The PDK used here is IHP SG13G2 with a modified .lib file: the timing, capacitance and power values were changed, while the .lef, .gds and wire RC files are unchanged. All results below are for the modified .lib, and differ from what the original PDK gives.

**config.mk**
```make
export PLATFORM = ihp-sg13g2
export DESIGN_NAME = dmem_ctrl
export DESIGN_NICKNAME = d
export VERILOG_FILES = /design/src/rtl/dmem_ctrl_pkg.sv /design/src/rtl/dmem_rr_arb.sv /design/src/rtl/dmem_ctrl.sv
export SDC_FILE = /design/constraint.sdc
export NUM_CORES = 1
export LEC_CHECK = 0
export BUFFER_PORTS_ARGS = -buffer_cell sg13g2_buf_2
export CORE_ASPECT_RATIO = 0.6
export CORE_UTILIZATION = 30
export DETAILED_ROUTE_END_ITERATION = 8
export LIB_FILES = /design/modified/sg13g2_stdcell_typ_1p20V_25C.lib
export PLACE_DENSITY = 0.63
export RECOVER_POWER = 25
export SLEW_MARGIN = 10
export SYNTH_ARGS = -nofsm -noshare
export SYNTH_HDL_FRONTEND = slang
export SYNTH_SLANG_ARGS = --single-unit
```
**constraint.sdc**
```tcl
create_clock -name i_clk -period 1.2 [get_ports i_clk]
set_clock_uncertainty 0.1 [all_clocks]
set_input_delay 0.12 -clock i_clk [delete_from_list [all_inputs] [get_ports i_clk]]
set_output_delay 0.12 -clock i_clk [all_outputs]
set_load 0.01 [all_outputs]
```
**src/rtl/dmem_ctrl_pkg.sv**
```systemverilog
// Shared types and lane helpers for dmem_ctrl: access sizes, FSM states,
// sub-word extract/merge and the misalignment test.
package dmem_ctrl_pkg;

  typedef enum logic [1:0] {
    SZ_BYTE = 2'b00,
    SZ_HALF = 2'b01,
    SZ_WORD = 2'b10
  } size_e;

  typedef enum logic [1:0] {
    ST_IDLE = 2'b00,
    ST_LOAD = 2'b01,
    ST_RMW  = 2'b10
  } state_e;

  function automatic logic is_misaligned(input logic [1:0] size, input logic [1:0] off);
    logic r;
    case (size)
      SZ_BYTE: r = 1'b0;
      SZ_HALF: r = off[0];
      SZ_WORD: r = (off != 2'b00);
      default: r = 1'b1;
    endcase
    return r;
  endfunction

  // Byte lane picked by off[1:0], half lane by off[1]; uns selects zero-extension.
  function automatic logic [31:0] lane_extract(input logic [31:0] word, input logic [1:0] size,
                                               input logic [1:0] off, input logic uns);
    logic [7:0]  b;
    logic [15:0] h;
    logic [31:0] r;
    b = word[{off, 3'b000} +: 8];
    h = word[{off[1], 4'b0000} +: 16];
    case (size)
      SZ_BYTE: r = {{24{b[7] & ~uns}}, b};
      SZ_HALF: r = {{16{h[15] & ~uns}}, h};
      default: r = word;
    endcase
    return r;
  endfunction

  function automatic logic [31:0] lane_merge(input logic [31:0] word, input logic [31:0] wdata,
                                             input logic [1:0] size, input logic [1:0] off);
    logic [31:0] r;
    r = word;
    case (size)
      SZ_BYTE: r[{off, 3'b000} +: 8]    = wdata[7:0];
      SZ_HALF: r[{off[1], 4'b0000} +: 16] = wdata[15:0];
      default: r = wdata;
    endcase
    return r;
  endfunction

endpackage

```
**src/rtl/dmem_rr_arb.sv**
```systemverilog
// Two-requester round-robin arbiter (bit 0 = core, bit 1 = loader).
// The last-winner flop resets to "loader" so the core takes the first tie.
module dmem_rr_arb (
  input  logic       i_clk,
  input  logic       i_rst_n,
  input  logic [1:0] i_req,
  output logic [1:0] o_gnt
);

  logic r_last_ld;

  // Grant selection: a lone requester wins, a tie goes to whoever did not win last.
  always_comb begin
    o_gnt = 2'b00;
    if (i_req == 2'b11) begin
      o_gnt = r_last_ld ? 2'b01 : 2'b10;
    end else begin
      o_gnt = i_req;
    end
  end

  // Last-winner flag.
  always_ff @(posedge i_clk or negedge i_rst_n) begin
    if (!i_rst_n) begin
      r_last_ld <= 1'b1;
    end else if (o_gnt != 2'b00) begin
      r_last_ld <= o_gnt[1];
    end else begin
      r_last_ld <= r_last_ld;
    end
  end

endmodule

```
**src/rtl/dmem_ctrl.sv**
```systemverilog
// Load/store sequencer in front of the word-wide dmem: sub-word loads are
// extracted from the read word, sub-word stores become read-modify-write.
// Optional loader write port enabled by the macro DMEM_CTRL_LOADER_EN.
module dmem_ctrl
  import dmem_ctrl_pkg::*;
#(
  parameter int ADDR_WIDTH = 9,
  parameter int DATA_WIDTH = 32
) (
  input  logic                  i_clk,
  input  logic                  i_rst_n,
  input  logic                  i_req,
  input  logic                  i_we,
  input  logic [1:0]            i_size,
  input  logic                  i_unsigned,
  input  logic [31:0]           i_addr,
  input  logic [DATA_WIDTH-1:0] i_wdata,
  output logic                  o_gnt,
  output logic                  o_done,
  output logic                  o_err,
  output logic [DATA_WIDTH-1:0] o_rdata,
  output logic                  o_mem_we,
  output logic [ADDR_WIDTH-1:0] o_mem_addr,
  output logic [DATA_WIDTH-1:0] o_mem_wdata,
`ifdef DMEM_CTRL_LOADER_EN
  input  logic                  i_ld_req,
  input  logic [ADDR_WIDTH-1:0] i_ld_addr,
  input  logic [DATA_WIDTH-1:0] i_ld_wdata,
  output logic                  o_ld_gnt,
`endif
  input  logic [DATA_WIDTH-1:0] i_mem_rdata
);

  state_e                r_state;
  state_e                w_next_state;
  logic [ADDR_WIDTH-1:0] r_addr;
  logic [1:0]            r_off;
  logic [1:0]            r_size;
  logic                  r_uns;
  logic [DATA_WIDTH-1:0] r_wdata;
  logic                  r_done;
  logic                  r_err;
  logic [DATA_WIDTH-1:0] r_rdata;

  logic                  w_idle;
  logic                  w_core_win;
  logic                  w_ld_win;
  logic [ADDR_WIDTH-1:0] w_ld_addr;
  logic [DATA_WIDTH-1:0] w_ld_wdata;
  logic                  w_mem_we;
  logic [ADDR_WIDTH-1:0] w_mem_addr;
  logic [DATA_WIDTH-1:0] w_mem_wdata;
  logic                  w_done_d;
  logic                  w_err_d;
  logic [DATA_WIDTH-1:0] w_rdata_d;
  logic                  w_unused_addr;

  assign w_idle        = (r_state == ST_IDLE);
  assign w_unused_addr = ^i_addr[31:ADDR_WIDTH+2];

`ifdef DMEM_CTRL_LOADER_EN
  logic [1:0] w_arb_gnt;

  dmem_rr_arb u_arb (
    .i_clk   (i_clk),
    .i_rst_n (i_rst_n),
    .i_req   ({i_ld_req & w_idle, i_req & w_idle}),
    .o_gnt   (w_arb_gnt)
  );

  assign w_core_win = w_arb_gnt[0];
  assign w_ld_win   = w_arb_gnt[1];
  assign w_ld_addr  = i_ld_addr;
  assign w_ld_wdata = i_ld_wdata;
  assign o_ld_gnt   = w_ld_win;
`else
  assign w_core_win = i_req & w_idle;
  assign w_ld_win   = 1'b0;
  assign w_ld_addr  = {ADDR_WIDTH{1'b0}};
  assign w_ld_wdata = {DATA_WIDTH{1'b0}};
`endif

  // Next state, memory port and completion values for the registered outputs.
  always_comb begin
    w_next_state = r_state;
    w_mem_we     = 1'b0;
    w_mem_addr   = i_addr[ADDR_WIDTH+1:2];
    w_mem_wdata  = i_wdata;
    w_done_d     = 1'b0;
    w_err_d      = 1'b0;
    w_rdata_d    = {DATA_WIDTH{1'b0}};
    case (r_state)
      ST_IDLE: begin
        if (w_core_win) begin
          if (is_misaligned(i_size, i_addr[1:0])) begin
            w_done_d = 1'b1;
            w_err_d  = 1'b1;
          end else if (i_we && (i_size == SZ_WORD)) begin
            w_mem_we = 1'b1;
            w_done_d = 1'b1;
          end else begin
            w_next_state = i_we ? ST_RMW : ST_LOAD;
          end
        end else if (w_ld_win) begin
          w_mem_we    = 1'b1;
          w_mem_addr  = w_ld_addr;
          w_mem_wdata = w_ld_wdata;
        end else begin
          w_next_state = ST_IDLE;
        end
      end
      ST_LOAD: begin
        w_rdata_d    = lane_extract(i_mem_rdata, r_size, r_off, r_uns);
        w_done_d     = 1'b1;
        w_next_state = ST_IDLE;
      end
      ST_RMW: begin
        w_mem_we     = 1'b1;
        w_mem_addr   = r_addr;
        w_mem_wdata  = lane_merge(i_mem_rdata, r_wdata, r_size, r_off);
        w_done_d     = 1'b1;
        w_next_state = ST_IDLE;
      end
      default: w_next_state = ST_IDLE;
    endcase
  end

  // Reset gates the write strobe so an abandoned RMW never reaches dmem.
  assign o_mem_we    = w_mem_we & i_rst_n;
  assign o_mem_addr  = w_mem_addr;
  assign o_mem_wdata = w_mem_wdata;
  assign o_gnt       = w_core_win;
  assign o_done      = r_done;
  assign o_err       = r_err;
  assign o_rdata     = r_rdata;

  // State and completion registers.
  always_ff @(posedge i_clk or negedge i_rst_n) begin
    if (!i_rst_n) begin
      r_state <= ST_IDLE;
      r_done  <= 1'b0;
      r_err   <= 1'b0;
      r_rdata <= {DATA_WIDTH{1'b0}};
    end else begin
      r_state <= w_next_state;
      r_done  <= w_done_d;
      r_err   <= w_err_d;
      r_rdata <= w_rdata_d;
    end
  end

  // Request capture at grant for the LOAD/RMW follow-up cycle.
  always_ff @(posedge i_clk or negedge i_rst_n) begin
    if (!i_rst_n) begin
      r_addr  <= {ADDR_WIDTH{1'b0}};
      r_off   <= 2'b00;
      r_size  <= 2'b00;
      r_uns   <= 1'b0;
      r_wdata <= {DATA_WIDTH{1'b0}};
    end else if (w_core_win) begin
      r_addr  <= i_addr[ADDR_WIDTH+1:2];
      r_off   <= i_addr[1:0];
      r_size  <= i_size;
      r_uns   <= i_unsigned;
      r_wdata <= i_wdata;
    end else begin
      r_addr  <= r_addr;
      r_off   <= r_off;
      r_size  <= r_size;
      r_uns   <= r_uns;
      r_wdata <= r_wdata;
    end
  end

endmodule

```
**ihp-sg13g2_excerpts/config.mk**
```make
# Excerpt of ihp-sg13g2/config.mk
# A value set with ?= is a default, which the design's own settings replace.
export DONT_USE_CELLS += \
sg13g2_lgcp_1 \
sg13g2_sighold \
sg13g2_slgcp_1 \
sg13g2_dfrbp_2
export MIN_ROUTING_LAYER    ?= Metal2
export MAX_ROUTING_LAYER    ?= Metal5
```
**ihp-sg13g2_excerpts/tech.lef**
```lef
# Excerpt of ihp-sg13g2/lef/sg13g2_tech.lef
LAYER Metal2
  TYPE ROUTING ;
  DIRECTION VERTICAL ;
  PITCH 0.48 ;
  WIDTH 0.20 ;
END Metal2
LAYER Metal3
  TYPE ROUTING ;
  DIRECTION HORIZONTAL ;
  PITCH 0.42 ;
  WIDTH 0.20 ;
END Metal3
LAYER Metal4
  TYPE ROUTING ;
  DIRECTION VERTICAL ;
  PITCH 0.48 ;
  WIDTH 0.20 ;
END Metal4
LAYER Metal5
  TYPE ROUTING ;
  DIRECTION HORIZONTAL ;
  PITCH 0.42 ;
  WIDTH 0.20 ;
END Metal5
# Excerpt of ihp-sg13g2/lef/sg13g2_stdcell.lef
SITE CoreSite
  CLASS CORE ;
  SIZE 0.48 BY 3.78 ;
END CoreSite
```
**ihp-sg13g2_excerpts/setRC.tcl**
```tcl
# Excerpt of ihp-sg13g2/setRC.tcl
# Resistance in kohm and capacitance in pF, per um of wire. Final timing uses extracted values instead.
set_layer_rc -layer Metal2 -resistance 2.53519E-03 -capacitance 1.69121E-04
set_layer_rc -layer Metal3 -resistance 1.54329E-03 -capacitance 1.82832E-04
set_layer_rc -layer Metal4 -resistance 6.31424E-04 -capacitance 1.66454E-04
set_layer_rc -layer Metal5 -resistance 6.84051E-04 -capacitance 8.57431E-05
set_wire_rc -signal -resistance 2.07259E-03 -capacitance 1.73072E-04
set_wire_rc -clock -resistance 2.48603E-03 -capacitance 1.44812E-04
```
**ihp-sg13g2_excerpts/modified/cells.lib**
```liberty
/* Modified .lib (not the original IHP SG13G2 values) */
/* An excerpt, not the whole library; the values are the modified ones that the flow read. It holds,
   for a selection of cell families, the type with the most instances after synthesis of the first
   run. It also covers part of the worst setup path after synthesis of the first run. Some of that
   path's arcs have their delay table, with only the index points near the path's slews and loads.
   Where several tables fit an arc's edges, the slowest sets its delay; tables that set no delay on
   this path are left out. Further tables are examples, with their first few index points only.
   Other cells, attributes and tables are omitted. */
/* /design/modified/sg13g2_stdcell_typ_1p20V_25C.lib (modified) */
library (sg13g2_stdcell_typ_1p20V_25C) {
  delay_model : table_lookup;
  capacitive_load_unit (1,pf);
  leakage_power_unit : "1pW";
  time_unit : "1ns";
  voltage_unit : "1V";
  nom_voltage : 1.2;
  power_lut_template (POWER_7x7ds1) {
    variable_1 : input_transition_time;
    variable_2 : total_output_net_capacitance;
  }
  lu_table_template (TIMING_DELAY_7x7ds1) {
    variable_1 : input_net_transition;
    variable_2 : total_output_net_capacitance;
  }
  power_lut_template (passive_POWER_7x1ds1) {
    variable_1 : input_transition_time;
  }
  cell (sg13g2_a21oi_2) {
    area : 14.5152;
    pin (Y) {
      direction : "output";
      function : "!((A1*A2)+B1)";
      timing () {
        related_pin : "A1";
        timing_sense : negative_unate;
        timing_type : combinational;
        cell_fall (TIMING_DELAY_7x7ds1) {
          index_1 ("0.0186, 0.0966");
          index_2 ("0.001, 0.0468");
          values ( \
            "0.0400649, 0.148328", \
            "0.0707335, 0.194983" \
          );
        }
      }
    }
    pin (A1) {
      direction : "input";
      capacitance : 0.00627808;
    }
    pin (A2) {
      direction : "input";
      capacitance : 0.0065667;
    }
    pin (B1) {
      direction : "input";
      capacitance : 0.00609132;
    }
  }
  cell (sg13g2_a22oi_1) {
    area : 10.8486;
    cell_leakage_power : 70.8212;
    pin (Y) {
      direction : "output";
      function : "!((A1*A2)+(B1*B2))";
    }
    pin (A1) {
      direction : "input";
      capacitance : 0.0033519;
    }
    pin (A2) {
      direction : "input";
      capacitance : 0.00334335;
    }
    pin (B1) {
      direction : "input";
      capacitance : 0.0032809;
    }
    pin (B2) {
      direction : "input";
      capacitance : 0.00325662;
    }
  }
  cell (sg13g2_and2_1) {
    area : 9.072;
    cell_leakage_power : 59.1723;
    pin (X) {
      direction : "output";
      function : "(A*B)";
    }
    pin (A) {
      direction : "input";
      capacitance : 0.00363586;
    }
    pin (B) {
      direction : "input";
      capacitance : 0.00362665;
    }
  }
  cell (sg13g2_and4_2) {
    area : 16.3296;
    pin (X) {
      direction : "output";
      function : "(A*B*C*D)";
      timing () {
        related_pin : "D";
        timing_sense : positive_unate;
        timing_type : combinational;
        cell_fall (TIMING_DELAY_7x7ds1) {
          index_1 ("0.0186, 0.0966");
          index_2 ("0.001, 0.0468");
          values ( \
            "0.0703699, 0.125107", \
            "0.103998, 0.159099" \
          );
        }
      }
    }
    pin (A) {
      direction : "input";
      capacitance : 0.00339435;
    }
    pin (B) {
      direction : "input";
      capacitance : 0.00356439;
    }
    pin (C) {
      direction : "input";
      capacitance : 0.00356126;
    }
    pin (D) {
      direction : "input";
      capacitance : 0.00357085;
    }
  }
  cell (sg13g2_buf_1) {
    area : 7.2576;
    cell_leakage_power : 63.9839;
    pin (X) {
      direction : "output";
      function : "A";
    }
    pin (A) {
      direction : "input";
      capacitance : 0.00298767;
    }
  }
  cell (sg13g2_buf_8) {
    area : 23.5872;
    pin (X) {
      direction : "output";
      function : "A";
      timing () {
        related_pin : "A";
        timing_sense : positive_unate;
        timing_type : combinational;
        cell_rise (TIMING_DELAY_7x7ds1) {
          index_1 ("0.0186, 0.0966, 0.174, 0.3294");
          index_2 ("0.001, 0.1872, 0.312");
          values ( \
            "0.0681619, 0.157027, 0.210545", \
            "0.114288, 0.204588, 0.257924", \
            "0.144297, 0.236992, 0.290214", \
            "0.18769, 0.28583, 0.338621" \
          );
        }
      }
    }
    pin (A) {
      direction : "input";
      capacitance : 0.0113068;
    }
  }
  cell (sg13g2_dfrbpq_1) {
    area : 48.9888;
    cell_leakage_power : 362.466;
    pin (Q) {
      direction : "output";
      function : "IQ";
      timing () {
        related_pin : "CLK";
        timing_sense : non_unate;
        timing_type : rising_edge;
        cell_rise (TIMING_DELAY_7x7ds1) {
          index_1 ("0.0186, 0.0966");
          index_2 ("0.001, 0.0234");
          values ( \
            "0.200079, 0.283592", \
            "0.24817, 0.332419" \
          );
        }
      }
    }
    pin (CLK) {
      direction : "input";
      capacitance : 0.00396064;
      internal_power () {
        rise_power (passive_POWER_7x1ds1) {
          index_1 ("0.0186, 0.0966");
          values ( \
            "0.0167911, 0.016204" \
          );
        }
      }
    }
    pin (D) {
      direction : "input";
      capacitance : 0.00203006;
    }
    pin (RESET_B) {
      direction : "input";
      capacitance : 0.00727392;
    }
    ff (IQ,IQN) {
      clear : "RESET_B'";
      clocked_on : "CLK";
      next_state : "D";
    }
  }
  cell (sg13g2_inv_1) {
    area : 5.4432;
    cell_leakage_power : 50.4026;
    pin (Y) {
      direction : "output";
      function : "!(A)";
      timing () {
        related_pin : "A";
        timing_sense : negative_unate;
        timing_type : combinational;
        cell_rise (TIMING_DELAY_7x7ds1) {
          index_1 ("0.0186, 0.0966, 0.174");
          index_2 ("0.001, 0.0234");
          values ( \
            "0.0220042, 0.0908397", \
            "0.0426217, 0.136296", \
            "0.0529215, 0.172302" \
          );
        }
      }
    }
    pin (A) {
      direction : "input";
      capacitance : 0.0026954;
    }
  }
  cell (sg13g2_mux2_1) {
    area : 18.144;
    cell_leakage_power : 118.243;
    pin (X) {
      direction : "output";
      function : "(!S*A0)+(S*A1)";
      internal_power () {
        related_pin : "S";
        rise_power (POWER_7x7ds1) {
          index_1 ("0.0186, 0.0966, 0.174");
          index_2 ("0.001, 0.0234, 0.039");
          values ( \
            "0.0134336, 0.0139969, 0.0140376", \
            "0.0132984, 0.0138332, 0.0139196", \
            "0.0132523, 0.0136822, 0.0137734" \
          );
        }
      }
    }
    pin (A0) {
      direction : "input";
      capacitance : 0.00369813;
    }
    pin (A1) {
      direction : "input";
      capacitance : 0.00383653;
    }
    pin (S) {
      direction : "input";
      capacitance : 0.00671691;
    }
  }
  cell (sg13g2_mux2_2) {
    area : 19.9584;
    pin (X) {
      direction : "output";
      function : "(!S*A0)+(S*A1)";
      timing () {
        related_pin : "S";
        timing_sense : negative_unate;
        timing_type : combinational;
        when : "(A0 * !A1)";
        cell_fall (TIMING_DELAY_7x7ds1) {
          index_1 ("0.0186, 0.0966");
          index_2 ("0.001, 0.0468, 0.078");
          values ( \
            "0.139165, 0.207542, 0.240633", \
            "0.168186, 0.236782, 0.269703" \
          );
        }
      }
    }
    pin (A0) {
      direction : "input";
      capacitance : 0.00368687;
    }
    pin (A1) {
      direction : "input";
      capacitance : 0.00382411;
    }
    pin (S) {
      direction : "input";
      capacitance : 0.0067061;
    }
  }
  cell (sg13g2_nand2_1) {
    area : 7.2576;
    cell_leakage_power : 54.4346;
    pin (Y) {
      direction : "output";
      function : "!(A*B)";
      timing () {
        related_pin : "A";
        timing_sense : negative_unate;
        timing_type : combinational;
        cell_rise (TIMING_DELAY_7x7ds1) {
          index_1 ("0.0186, 0.0966");
          index_2 ("0.001, 0.0234, 0.039");
          values ( \
            "0.0247626, 0.0946777, 0.141805", \
            "0.0476391, 0.141169, 0.189977" \
          );
        }
      }
      internal_power () {
        related_pin : "B";
        rise_power (POWER_7x7ds1) {
          index_1 ("0.0186, 0.0966");
          index_2 ("0.001, 0.0234");
          values ( \
            "0.00235932, 0.00253777", \
            "0.00217481, 0.00237313" \
          );
        }
      }
    }
    pin (A) {
      direction : "input";
      capacitance : 0.00303023;
    }
    pin (B) {
      direction : "input";
      capacitance : 0.00312703;
    }
  }
  cell (sg13g2_nor2b_1) {
    area : 9.072;
    cell_leakage_power : 85.9703;
    pin (Y) {
      direction : "output";
      function : "!(A+!B_N)";
    }
    pin (A) {
      direction : "input";
      capacitance : 0.00295271;
    }
    pin (B_N) {
      direction : "input";
      capacitance : 0.00228859;
    }
  }
  cell (sg13g2_nor3_2) {
    area : 16.3296;
    pin (Y) {
      direction : "output";
      function : "!(A+B+C)";
      timing () {
        related_pin : "B";
        timing_sense : negative_unate;
        timing_type : combinational;
        cell_rise (TIMING_DELAY_7x7ds1) {
          index_1 ("0.0186, 0.0966, 0.174");
          index_2 ("0.001, 0.0468");
          values ( \
            "0.077637, 0.323274", \
            "0.107092, 0.358186", \
            "0.124566, 0.38961" \
          );
        }
      }
    }
    pin (A) {
      direction : "input";
      capacitance : 0.00581729;
    }
    pin (B) {
      direction : "input";
      capacitance : 0.00580932;
    }
    pin (C) {
      direction : "input";
      capacitance : 0.00562757;
    }
  }
  cell (sg13g2_o21ai_1) {
    area : 9.072;
    cell_leakage_power : 116.509;
    pin (Y) {
      direction : "output";
      function : "!((A1+A2)*B1)";
      timing () {
        related_pin : "A1";
        timing_sense : negative_unate;
        timing_type : combinational;
        cell_rise (TIMING_DELAY_7x7ds1) {
          index_1 ("0.0186, 0.0966, 0.174");
          index_2 ("0.001, 0.0234");
          values ( \
            "0.0534732, 0.178902", \
            "0.0762786, 0.204826", \
            "0.0911072, 0.227012" \
          );
        }
      }
    }
    pin (A1) {
      direction : "input";
      capacitance : 0.00421444;
    }
    pin (A2) {
      direction : "input";
      capacitance : 0.00417575;
    }
    pin (B1) {
      direction : "input";
      capacitance : 0.00401204;
    }
  }
  cell (sg13g2_or2_1) {
    area : 9.072;
    cell_leakage_power : 94.2139;
    pin (X) {
      direction : "output";
      function : "(A+B)";
      timing () {
        related_pin : "A";
        timing_sense : positive_unate;
        timing_type : combinational;
        cell_rise (TIMING_DELAY_7x7ds1) {
          index_1 ("0.0186, 0.0966, 0.174");
          index_2 ("0.001, 0.0234");
          values ( \
            "0.0479117, 0.10399", \
            "0.0795008, 0.136024", \
            "0.0998725, 0.157134" \
          );
        }
      }
    }
    pin (A) {
      direction : "input";
      capacitance : 0.00278969;
    }
    pin (B) {
      direction : "input";
      capacitance : 0.00259575;
    }
  }
}
```
# results with the modified .lib
# Yosys cells after proc, flatten, opt, wreduce, memory -nomap -nowiden
# Index checks and enable logic that the tools add are counted.
# totals
latch_bits	0
out_inout_bits	77
ff_bits	82
wordCells	61
rom_bits	0
ram_bits	0
memories	0
inputBits	103
# op_classes
n_reduce_logical	7
div	0
add_sub_neg	2
shift	6
n_mux	25
n_lt_le_gt_ge	0
n_eq_ne	7
multipliers	0
bitwise	5
# ops
cell	count
case mux 32 bit (2 select lines)	2
bitwise mux 32 bit	2
two-way mux 32 bit	2
variable shift 16 x 7 -> 32 bit, first input constant	1
variable shift 8 x 7 -> 32 bit, first input constant	1
variable part select 16 x 7 -> 32 bit	1
variable part select 32 x 6 -> 16 bit	1
variable part select 32 x 6 -> 8 bit	1
variable part select 8 x 7 -> 32 bit	1
negation 5 -> 7 bit	2
two-way mux 1 bit	10
two-way mux 2 bit	5
two-way mux 9 bit	1
== test 2 x 1 -> 1 bit, second input constant	3
logical NOT 2 bit	3
!= test 3 bit, second input constant	2
AND 1 bit	4
== test 2 bit, second input constant	2
case mux 1 bit (2 select lines)	2
case mux 1 bit (3 select lines)	1
AND reduction 2 bit	1
nonzero test 2 bit	1
OR reduction 2 bit	1
logical AND 1 bit	1
NOT 1 bit	1

# Depth between registers and ports, before layout
# Gate-level depths: netlist of the first run.
# depth
word_depth	8
depth_mapped	7
ltp_nobuf	4

# Worst setup path after synthesis of the first run
# OpenSTA, ideal clock, no wires.
# synth_timing
path_kind	reg2reg
start	register r_off[0]
end	register r_rdata[21] (netlist: o_rdata[21])
period_less_slack_ps	1374
t_required_ps	922
stages_incl_launch_ff	7
path_buffers	2
arrival_ps	1096
setup_ps	178
setup_slack_ps	-174
cell_sequence	dfrbpq_1 -> buf_8 -> mux2_2 -> and4_2 -> nor3_2 -> buf_8 -> a21oi_2
# synth_via
elab_chain_len	4
# synth_lines
element	line_no	source
from (decl)	dmem_ctrl.sv:37	logic [1:0] r_off;
from (signal assigned)	dmem_ctrl.sv:162	r_off <= i_addr[1:0];
from (signal assigned)	dmem_ctrl.sv:168	r_off <= r_off;
variable part select 32 x 6 -> 8 bit	dmem_ctrl_pkg.sv:34	b = word[{off, 3'b000} +: 8];
AND 1 bit	dmem_ctrl_pkg.sv:37	SZ_BYTE: r = {{24{b[7] & ~uns}}, b};
case mux 32 bit (2 select lines)	dmem_ctrl_pkg.sv:36	case (size)
two-way mux 32 bit	dmem_ctrl.sv:92	case (r_state)
named net w_rdata_d[21]	dmem_ctrl.sv:55	logic [DATA_WIDTH-1:0] w_rdata_d;
to (signal assigned)	dmem_ctrl.sv:143	r_rdata <= {DATA_WIDTH{1'b0}};
to (signal assigned)	dmem_ctrl.sv:148	r_rdata <= w_rdata_d;
to (decl)	dmem_ctrl.sv:43	logic [DATA_WIDTH-1:0] r_rdata;
# The timed path passes the listed nets, and every way through them passes these cells.
# A chain may end at the register's enable or synchronous reset.

# Worst setup path in the final report of the first run
# layout_timing
start	register r_off[0]
end	output port o_mem_wdata[15]
# layout_via
elab_chain_len	5
word_cells_on_any_way	6
classes_between	1 x add/sub; 2 x shift; 3 x mux
# layout_lines
element	line_no	source
negation 5 -> 7 bit *	dmem_ctrl_pkg.sv:49	SZ_BYTE: r[{off, 3'b000} +: 8] = wdata[7:0];
variable part select 8 x 7 -> 32 bit or variable shift 8 x 7 -> 32 bit (tied branches)	dmem_ctrl_pkg.sv:49	
bitwise mux 32 bit *	dmem_ctrl_pkg.sv:49	
case mux 32 bit (2 select lines) *	dmem_ctrl_pkg.sv:48	case (size)
two-way mux 32 bit *	n/a	
to (decl)	dmem_ctrl.sv:24	output logic [DATA_WIDTH-1:0] o_mem_wdata,
# Every way passes the cells marked *; elsewhere a longest branch is shown, timed or not.

# The excerpt's cells in the synthesized netlist of the first run
# synth_cell_usage
cell	count	area_um2
dfrbpq_1	82	4017.1
nand2_1	67	486.3
mux2_1	40	725.8
a22oi_1	40	433.9
o21ai_1	34	308.4
inv_1	28	152.4
buf_1	26	188.7
and2_1	20	181.4
nor2b_1	16	145.2
a21oi_2	12	174.2
or2_1	10	90.7
buf_8	3	70.8
and4_2	2	32.7
mux2_2	1	20.0
nor3_2	1	16.3
other types (13)	122	1262.8
total	504	8306.6

# Worst setup path after synthesis of the first run, arc by arc
# OpenSTA, ideal clock, no wires.
# synth_launch
path_kind	reg2reg
launch_clk_at_ns	0.0000
# synth_path_arcs
cell	arc	edge_in_out	input_transition_ns	load_pF	cell_delay_ns
dfrbpq_1	CLK to Q	rise to rise	0.0000	0.0115	0.2277
buf_8	A to X	rise to rise	0.0735	0.0330	0.1161
mux2_2	S to X	rise to fall	0.0392	0.0065	0.1550
and4_2	D to X	fall to fall	0.0362	0.0113	0.0903
nor3_2	B to Y	fall to rise	0.0290	0.0310	0.2428
buf_8	A to X	rise to rise	0.2710	0.0622	0.2030
a21oi_2	A1 to Y	rise to fall	0.0654	0.0020	0.0612
# synth_path_end
arrival_ns	1.0960
t_required_ns	0.9220
setup_slack_ns	-0.1739

# results with the modified .lib
==> impl_metrics.csv, run 1 <==
group,metric,value,unit
min_path,hold_path_class,"in -> reg",
floorplan,num_rows,33,
pwr,pwr-share-seq,0.451,
clock_tree,h-tree-depth,4,
worst_setup_path,critPathMaxFanout,4,
clock_tree,clockBufferDepth,2,
pwr,combinationalPowerShare,0.197,
clock_tree,cts_root_buf,"buf_8",
synth,synth-seq-area-share,0.484,
floorplan,design.core.area,26800,um2
synth,syn_area,8310,um2
floorplan,pin_count,180,
worst_setup_path,cp_num_buf_inv,4,
timing,setup_slack,-673,ps
timing,max_slew_margin,0.859,
pwr,intPower,0.0114,W
routing,firstDrtPassIters,5,
timing,finalCritPeriodShare,1.56,
worst_setup_path,critical_path.endpoint_type,"primary output",
worst_setup_path,worst_path_dominant_cell_family,"buffers and inverters",
worst_setup_path,path_class,"reg -> out",
clock_tree,clk_latency,430,ps
worst_setup_path,crit_top_cell,"buf_2",
worst_setup_path,crit_required,980,ps
place,io_buffers,158,
clock_tree,clkTransAtPathRegs,40,ps
floorplan,taps,0,
synth,netlist-cell-type-count,28,
global_routing,antenna_found_initial,0,
pwr,p_switching,0.00237,W
finish,final_nets,976,
routing,num_vias,5405,
status,violations,"max-fanout violations, negative setup slack",
floorplan,die_h,164,um
run,maxCapViolCount,0,
pwr,ir_worst_vdd,12.0,mV
global_routing,grt.total_usage,0.0927,
timing,fin_crit,1870,ps
worst_setup_path,crit_chain,"buf_2 -> nor2b_2 -> buf_2 -> buf_2 -> a22oi_1 -> or2_1 -> a22oi_1 -> buf_2",
routing,drt_wl_total,29400,um
timing,finalHoldViolations,0,
synth,yosysWarnings,1,
place,hpwl,21700,um
worst_setup_path,slowest_stage,"dfrbpq_2",
pwr,clock_power_share,0.352,
routing,ant_nets,0,
routing,routedWlPerCell,33.3,um
routing,vias_per_cell,6.11,
floorplan,start_util,0.310,
timing,max_freq,534,MHz
routing,drc_errors,0,
place,place.gp.congestion,0.576,
finish,fin_cells,885,
global_routing,overflow,0,
global_routing,grt_pass1_vias,5429,
floorplan,die_w,250,um
synth,ys_ff_latch,82,
synth,syn_avg_cell_area,16.5,um2
worst_setup_path,slowest_delay,280,ps
routing,dr.first_iter.drc_count,447,
timing,worst_slew_pin_slew,353,ps
pwr,power_density,972,nW/um2
worst_setup_path,arrival,1650,ps
finish,layout-drive-gt1-share,0.395,
global_routing,grt_pass1_wl,42200,um
synth,synthesis.nets,607,
worst_setup_path,startpoint_type,"flip-flop",
timing,slew_viol_final,0,
status,status,"complete, but fails checks",
global_routing,grt_max_degree,17,
clock_tree,cts_buffers,17,
finish,area_growth,70.7,%
clock_tree,cts.sinks,82,
pwr,p_sw_frac,0.172,
clock_tree,cts_tree,"built",
timing,finalSetupTns,-48900,ps
synth,postSynthCellCount,504,
place,dpl.cell_count,739,
timing,drv_fanout,1,
timing,whs,24.4,ps
pwr,total_power,0.0138,W
timing,finalSetupViolCount,124,
timing,rsz0062_at_grt,"true",
floorplan,dieArea,41000,um2
pwr,p_leak,603,nW
finish,n_antenna_cell,0,
final cells by class:
| class | instances | area [um2] |
|---|---|---|
| inverters | 28 | 171 |
| multi-input cells | 349 | 3920 |
| repair buffers | 395 | 5180 |
| clock buffers | 31 | 876 |
| flip-flops and latches | 82 | 4030 |
| fillers | 1463 | 12600 |
per-stage QoR:
step           area, um2  utilization  setup slack (ps)
2_1_floorplan       8380            -              -139
3_3_place_gp       10600        0.395              -213
3_5_place_dp       10600        0.395              -272
4_1_cts            13400        0.502              -656
5_1_grt            14200        0.530              -778
6_report           14200        0.530              -673
what timing repair did:
action	CTS	global route
pin swaps	66	30
hold endpoints to repair	81	0
endpoints found under the setup margin	116	123
hold buffers	80	0
gates cloned	0	0
setup buffers	21	21
resized for setup	83	80
cells in the final DEF (no fill, tap or decap), drive strengths merged, types with 3 or more instances in the layout:
cell / count
a21oi: 45
a221oi: 24
a22oi: 40
and2: 20
buf: 346
dfrbpq: 82
dlygate4sd3: 80
inv: 28
mux2: 41
nand2: 67
nand2b: 3
nand3: 33
nor2: 5
nor2b: 16
nor3: 4
o21ai: 34
or2: 11
power by group through the flow:
stage          logic, W  clock network, W  registers (W)
4_1_cts         0.00237           0.00489        0.00620
2_1_floorplan   0.00102                 0        0.00621
6_report        0.00272           0.00485        0.00622
3_3_place_gp    0.00175                 0        0.00626
5_1_grt         0.00284           0.00504        0.00623
3_5_place_dp    0.00179                 0        0.00627
worst paths after layout:
path / startpoint / slack [ps] / cells past startpoint / endpoint
setup / recovery: r_off[0] / -670 / 8 / o_mem_wdata[15]
hold / removal: i_addr[1] / 20 / 4 / o_err
setup reg to reg: r_off[0] / -480 / 8 / o_rdata[17]
hold reg to reg: r_wdata[16] / 260 / 2 / r_wdata[16]
max in group asynchronous: i_rst_n / 240 / 3 / o_rdata[21]
min in group asynchronous: i_rst_n / 140 / 2 / r_addr[3]
metal layers:
| layer | GRT usage | wire, um | vias to the layer above | part of all wire |
|---|---|---|---|---|
| Metal1 | - | - | 2608 | - |
| Metal2 | 0.214 | 14000 | 2528 | 0.48 |
| Metal3 | 0.161 | 14000 | 252 | 0.48 |
| Metal4 | 0.000651 | 1300 | 17 | 0.044 |
| Metal5 | 0 | 105 | - | 0.0036 |
logic make-up (layout without fill, tap and decap cells):
family          Yosys count  after routing  synth area share
flops                    82             82             0.484
simple gates            164            164             0.168
compound gates          144            144             0.190
mux                      41             41            0.0898
buf+inv                  73            454            0.0690
cells in the mapped netlist:
master / number / area, um2
dfrbpq_1: 82 / 4020
buf_2: 13 / 118
nor3_1: 3 / 27.2
a21oi_1: 33 / 299
or2_1: 10 / 90.7
nor2_1: 4 / 29.0
and3_1: 2 / 25.4
nand2b_1: 3 / 27.2
nor2b_1: 16 / 145
and2_1: 20 / 181
nand2_1: 67 / 486
nand3_1: 33 / 299
buf_1: 26 / 189
nand4_1: 1 / 10.9
buf_4: 3 / 43.5
a21o_1: 1 / 12.7
a22oi_1: 40 / 434
a21oi_2: 12 / 174
mux2_2: 1 / 20.0
or2_2: 1 / 10.9
nor3_2: 1 / 16.3
mux2_1: 40 / 726
inv_1: 28 / 152
nor2_2: 1 / 10.9
a221oi_1: 24 / 348
and4_2: 2 / 32.7
buf_8: 3 / 70.8
o21ai_1: 34 / 308
sequential cells by signal, summed over array words and instances (netlist names):
signal	flops
r_off	2
o_err	1
o_done	1
r_wdata	32
o_rdata	32
r_addr	9
r_state	2
r_uns	1
r_size	2
worst reg2reg max path, stage by stage (launching register included):
cell	delay, ps
dfrbpq_2	280
buf_1	150
buf_8	120
buf_8	90
mux2_2	150
and4_2	90
nor3_2	250
buf_8	200
a21oi_1	100
Power figures use the tool's default switching activity.
==> run 2: changes to the inputs <==
- CORE_MARGIN: not set -> 22
- CTS_BUF_LIST: not set -> sg13g2_buf_4 sg13g2_buf_8 sg13g2_buf_16
# results with the modified .lib
==> run 2 against run 1 <==
  * Core utilization is 0.95 points higher
  * Via count increased by 2.5%
  * Highest routed layer unchanged
  * The run still ends with max-fanout violations, negative setup slack unresolved
  * Power rose by 3.5%
  * Final cell count fell by 0.45%
  * Largest cell class unchanged
==> impl_metrics.csv, run 2 (same netlist as run 1, synthesis figures left out) <==
group,metric,value,unit
worst_setup_path,r2r_end,"o_rdata[24]",
clock_tree,clockBufferDepth,2,
worst_setup_path,critical_path.endpoint,"o_mem_wdata[31]",
clock_tree,clk_latency,430,ps
routing,firstDrtPassIters,4,
worst_setup_path,critPathLaunch,"r_size[1]",
pwr,p_leak,601,nW
finish,fillers,1406,
routing,wl_metal3,14800,um
timing,drv_fanout,1,
run,maxCapViolCount,0,
global_routing,grt_pass1_vias,5732,
timing,finalHoldViolations,0,
floorplan,die_w,259,um
finish,area_growth,73.8,%
timing,fin_crit,1910,ps
worst_setup_path,path_class,"reg -> out",
place,io_buffers,158,
timing,max_freq,524,MHz
pwr,pwr-share-seq,0.436,
place,place.gp.congestion,0.554,
worst_setup_path,crit_required,980,ps
timing,finalSetupTns,-46530,ps
routing,dr.first_iter.drc_count,567,
timing,finalCritPeriodShare,1.59,
status,violations,"max-fanout violations, negative setup slack",
finish,final_nets,972,
clock_tree,h-tree-depth,4,
worst_setup_path,r2r_cells,8,
timing,worst_slew_pin_slew,429,ps
pwr,power_density,988,nW/um2
timing,slew_viol_final,0,
timing,setup_slack,-708,ps
finish,layout-drive-gt1-share,0.443,
worst_setup_path,reg2reg_slack,-430,ps
finish,fin_cells,881,
place,hpwl,22700,um
global_routing,grt_pass1_wl,45000,um
clock_tree,clkTransAtPathRegs,40,ps
routing,vias_per_cell,6.29,
timing,rsz0062_at_grt,"true",
routing,routedWlPerCell,36.6,um
floorplan,start_util,0.310,
floorplan,design.core.area,26800,um2
floorplan,die_h,173,um
finish,final_common_cell,"buf_2",
timing,max_slew_margin,0.829,
status,status,"complete, but fails checks",
pwr,combinationalPowerShare,0.198,
global_routing,grt.total_usage,0.0908,
worst_setup_path,startpoint_type,"flip-flop",
global_routing,overflow,0,
floorplan,num_rows,33,
pwr,clock_power_share,0.366,
pwr,p_sw_frac,0.175,
clock_tree,cts_buffers,17,
place,pre_cts_ws,-360,ps
clock_tree,cts.sinks,82,
global_routing,antenna_found_initial,0,
clock_tree,cts_root_buf,"buf_8",
pwr,intPower,0.0118,W
timing,whs,27.3,ps
worst_setup_path,critPathMaxFanout,5,
place,dpl.cell_count,738,
global_routing,grt_max_degree,17,
pwr,ir_worst_vdd,11.9,mV
worst_setup_path,arrival,1690,ps
min_path,hold_path_class,"in -> reg",
routing,num_vias,5539,
routing,drc_errors,0,
routing,drt_wl_total,32200,um
routing,wl_metal4,1990,um
clock_tree,cts_tree,"built",
floorplan,dieArea,44800,um2
pwr,p_switching,0.00250,W
worst_setup_path,r2r-start,"r_off[0]",
floorplan,taps,0,
timing,finalSetupViolCount,132,
finish,n_antenna_cell,0,
routing,wirelength_metal2,15200,um
worst_setup_path,critical_path.endpoint_type,"primary output",
finish,final_cell_mix,"189 x buf_2, 80 x dlygate4sd3_1, 76 x dfrbpq_1, 64 x buf_1, 42 x a21oi_2",
routing,ant_nets,0,
floorplan,pin_count,180,
[run 2: power groups by stage]
stage | Combinational [W] | Clock (W) | Sequential (W)
after detailed placement | 0.00179 | 0 | 0.00625
after floorplan | 0.00102 | 0 | 0.00621
after global routing | 0.00294 | 0.00537 | 0.00622
after global placement | 0.00175 | 0 | 0.00625
final | 0.00283 | 0.00522 | 0.00621
after CTS | 0.00258 | 0.00522 | 0.00620
[run 2: timing repair]
item                                    CTS  global route
gates resized for setup                 150            66
endpoints found under the hold margin    83             5
pin swaps                                46            41
setup buffers                            34            21
hold buffers                             81             3
endpoints found under the setup margin  122           125
[run 2: worst max-delay path, stage by stage (launching register included)]
cell	delay, ps
dfrbpq_2	300
buf_8	130
buf_8	90
a21oi_2	180
buf_2	190
a21oi_2	90
a22oi_1	120
buf_2	160
[run 2: final cells by class]
cell class	instances	area [um2]	share of cell area
Sequential cell	82	4030	0.279
Inverter	28	167	0.0116
Clock buffer	31	953	0.0660
Timing Repair Buffer	391	5200	0.360
Multi-Input combinational cell	349	4080	0.283
[run 2: stage by stage]
stage                     utilization  area (um2)  total power (W)
after floorplan                     -        8380          0.00723
after global placement          0.393       10500          0.00800
after detailed placement        0.394       10500          0.00803
after CTS                       0.528       14100           0.0140
after global routing            0.539       14400           0.0145
final                           0.539       14400           0.0143
[run 2: how the worst min path moves through the flow]
stage / start / cells past startpoint / endpoint
final: i_mem_rdata[23] / 4 / o_rdata[23]
after global routing: i_size[1] / 4 / r_state[1]
after CTS: i_addr[1] / 4 / o_err
after detailed placement: i_we / 2 / r_state[0]
after global placement: i_we / 2 / r_state[0]
after floorplan: i_we / 1 / r_state[0]
[run 2: metal layers]
metal   global-route usage  share of wire
Metal5             0.00171         0.0076
Metal4             0.00565          0.062
Metal3               0.156           0.46
Metal2               0.205           0.47
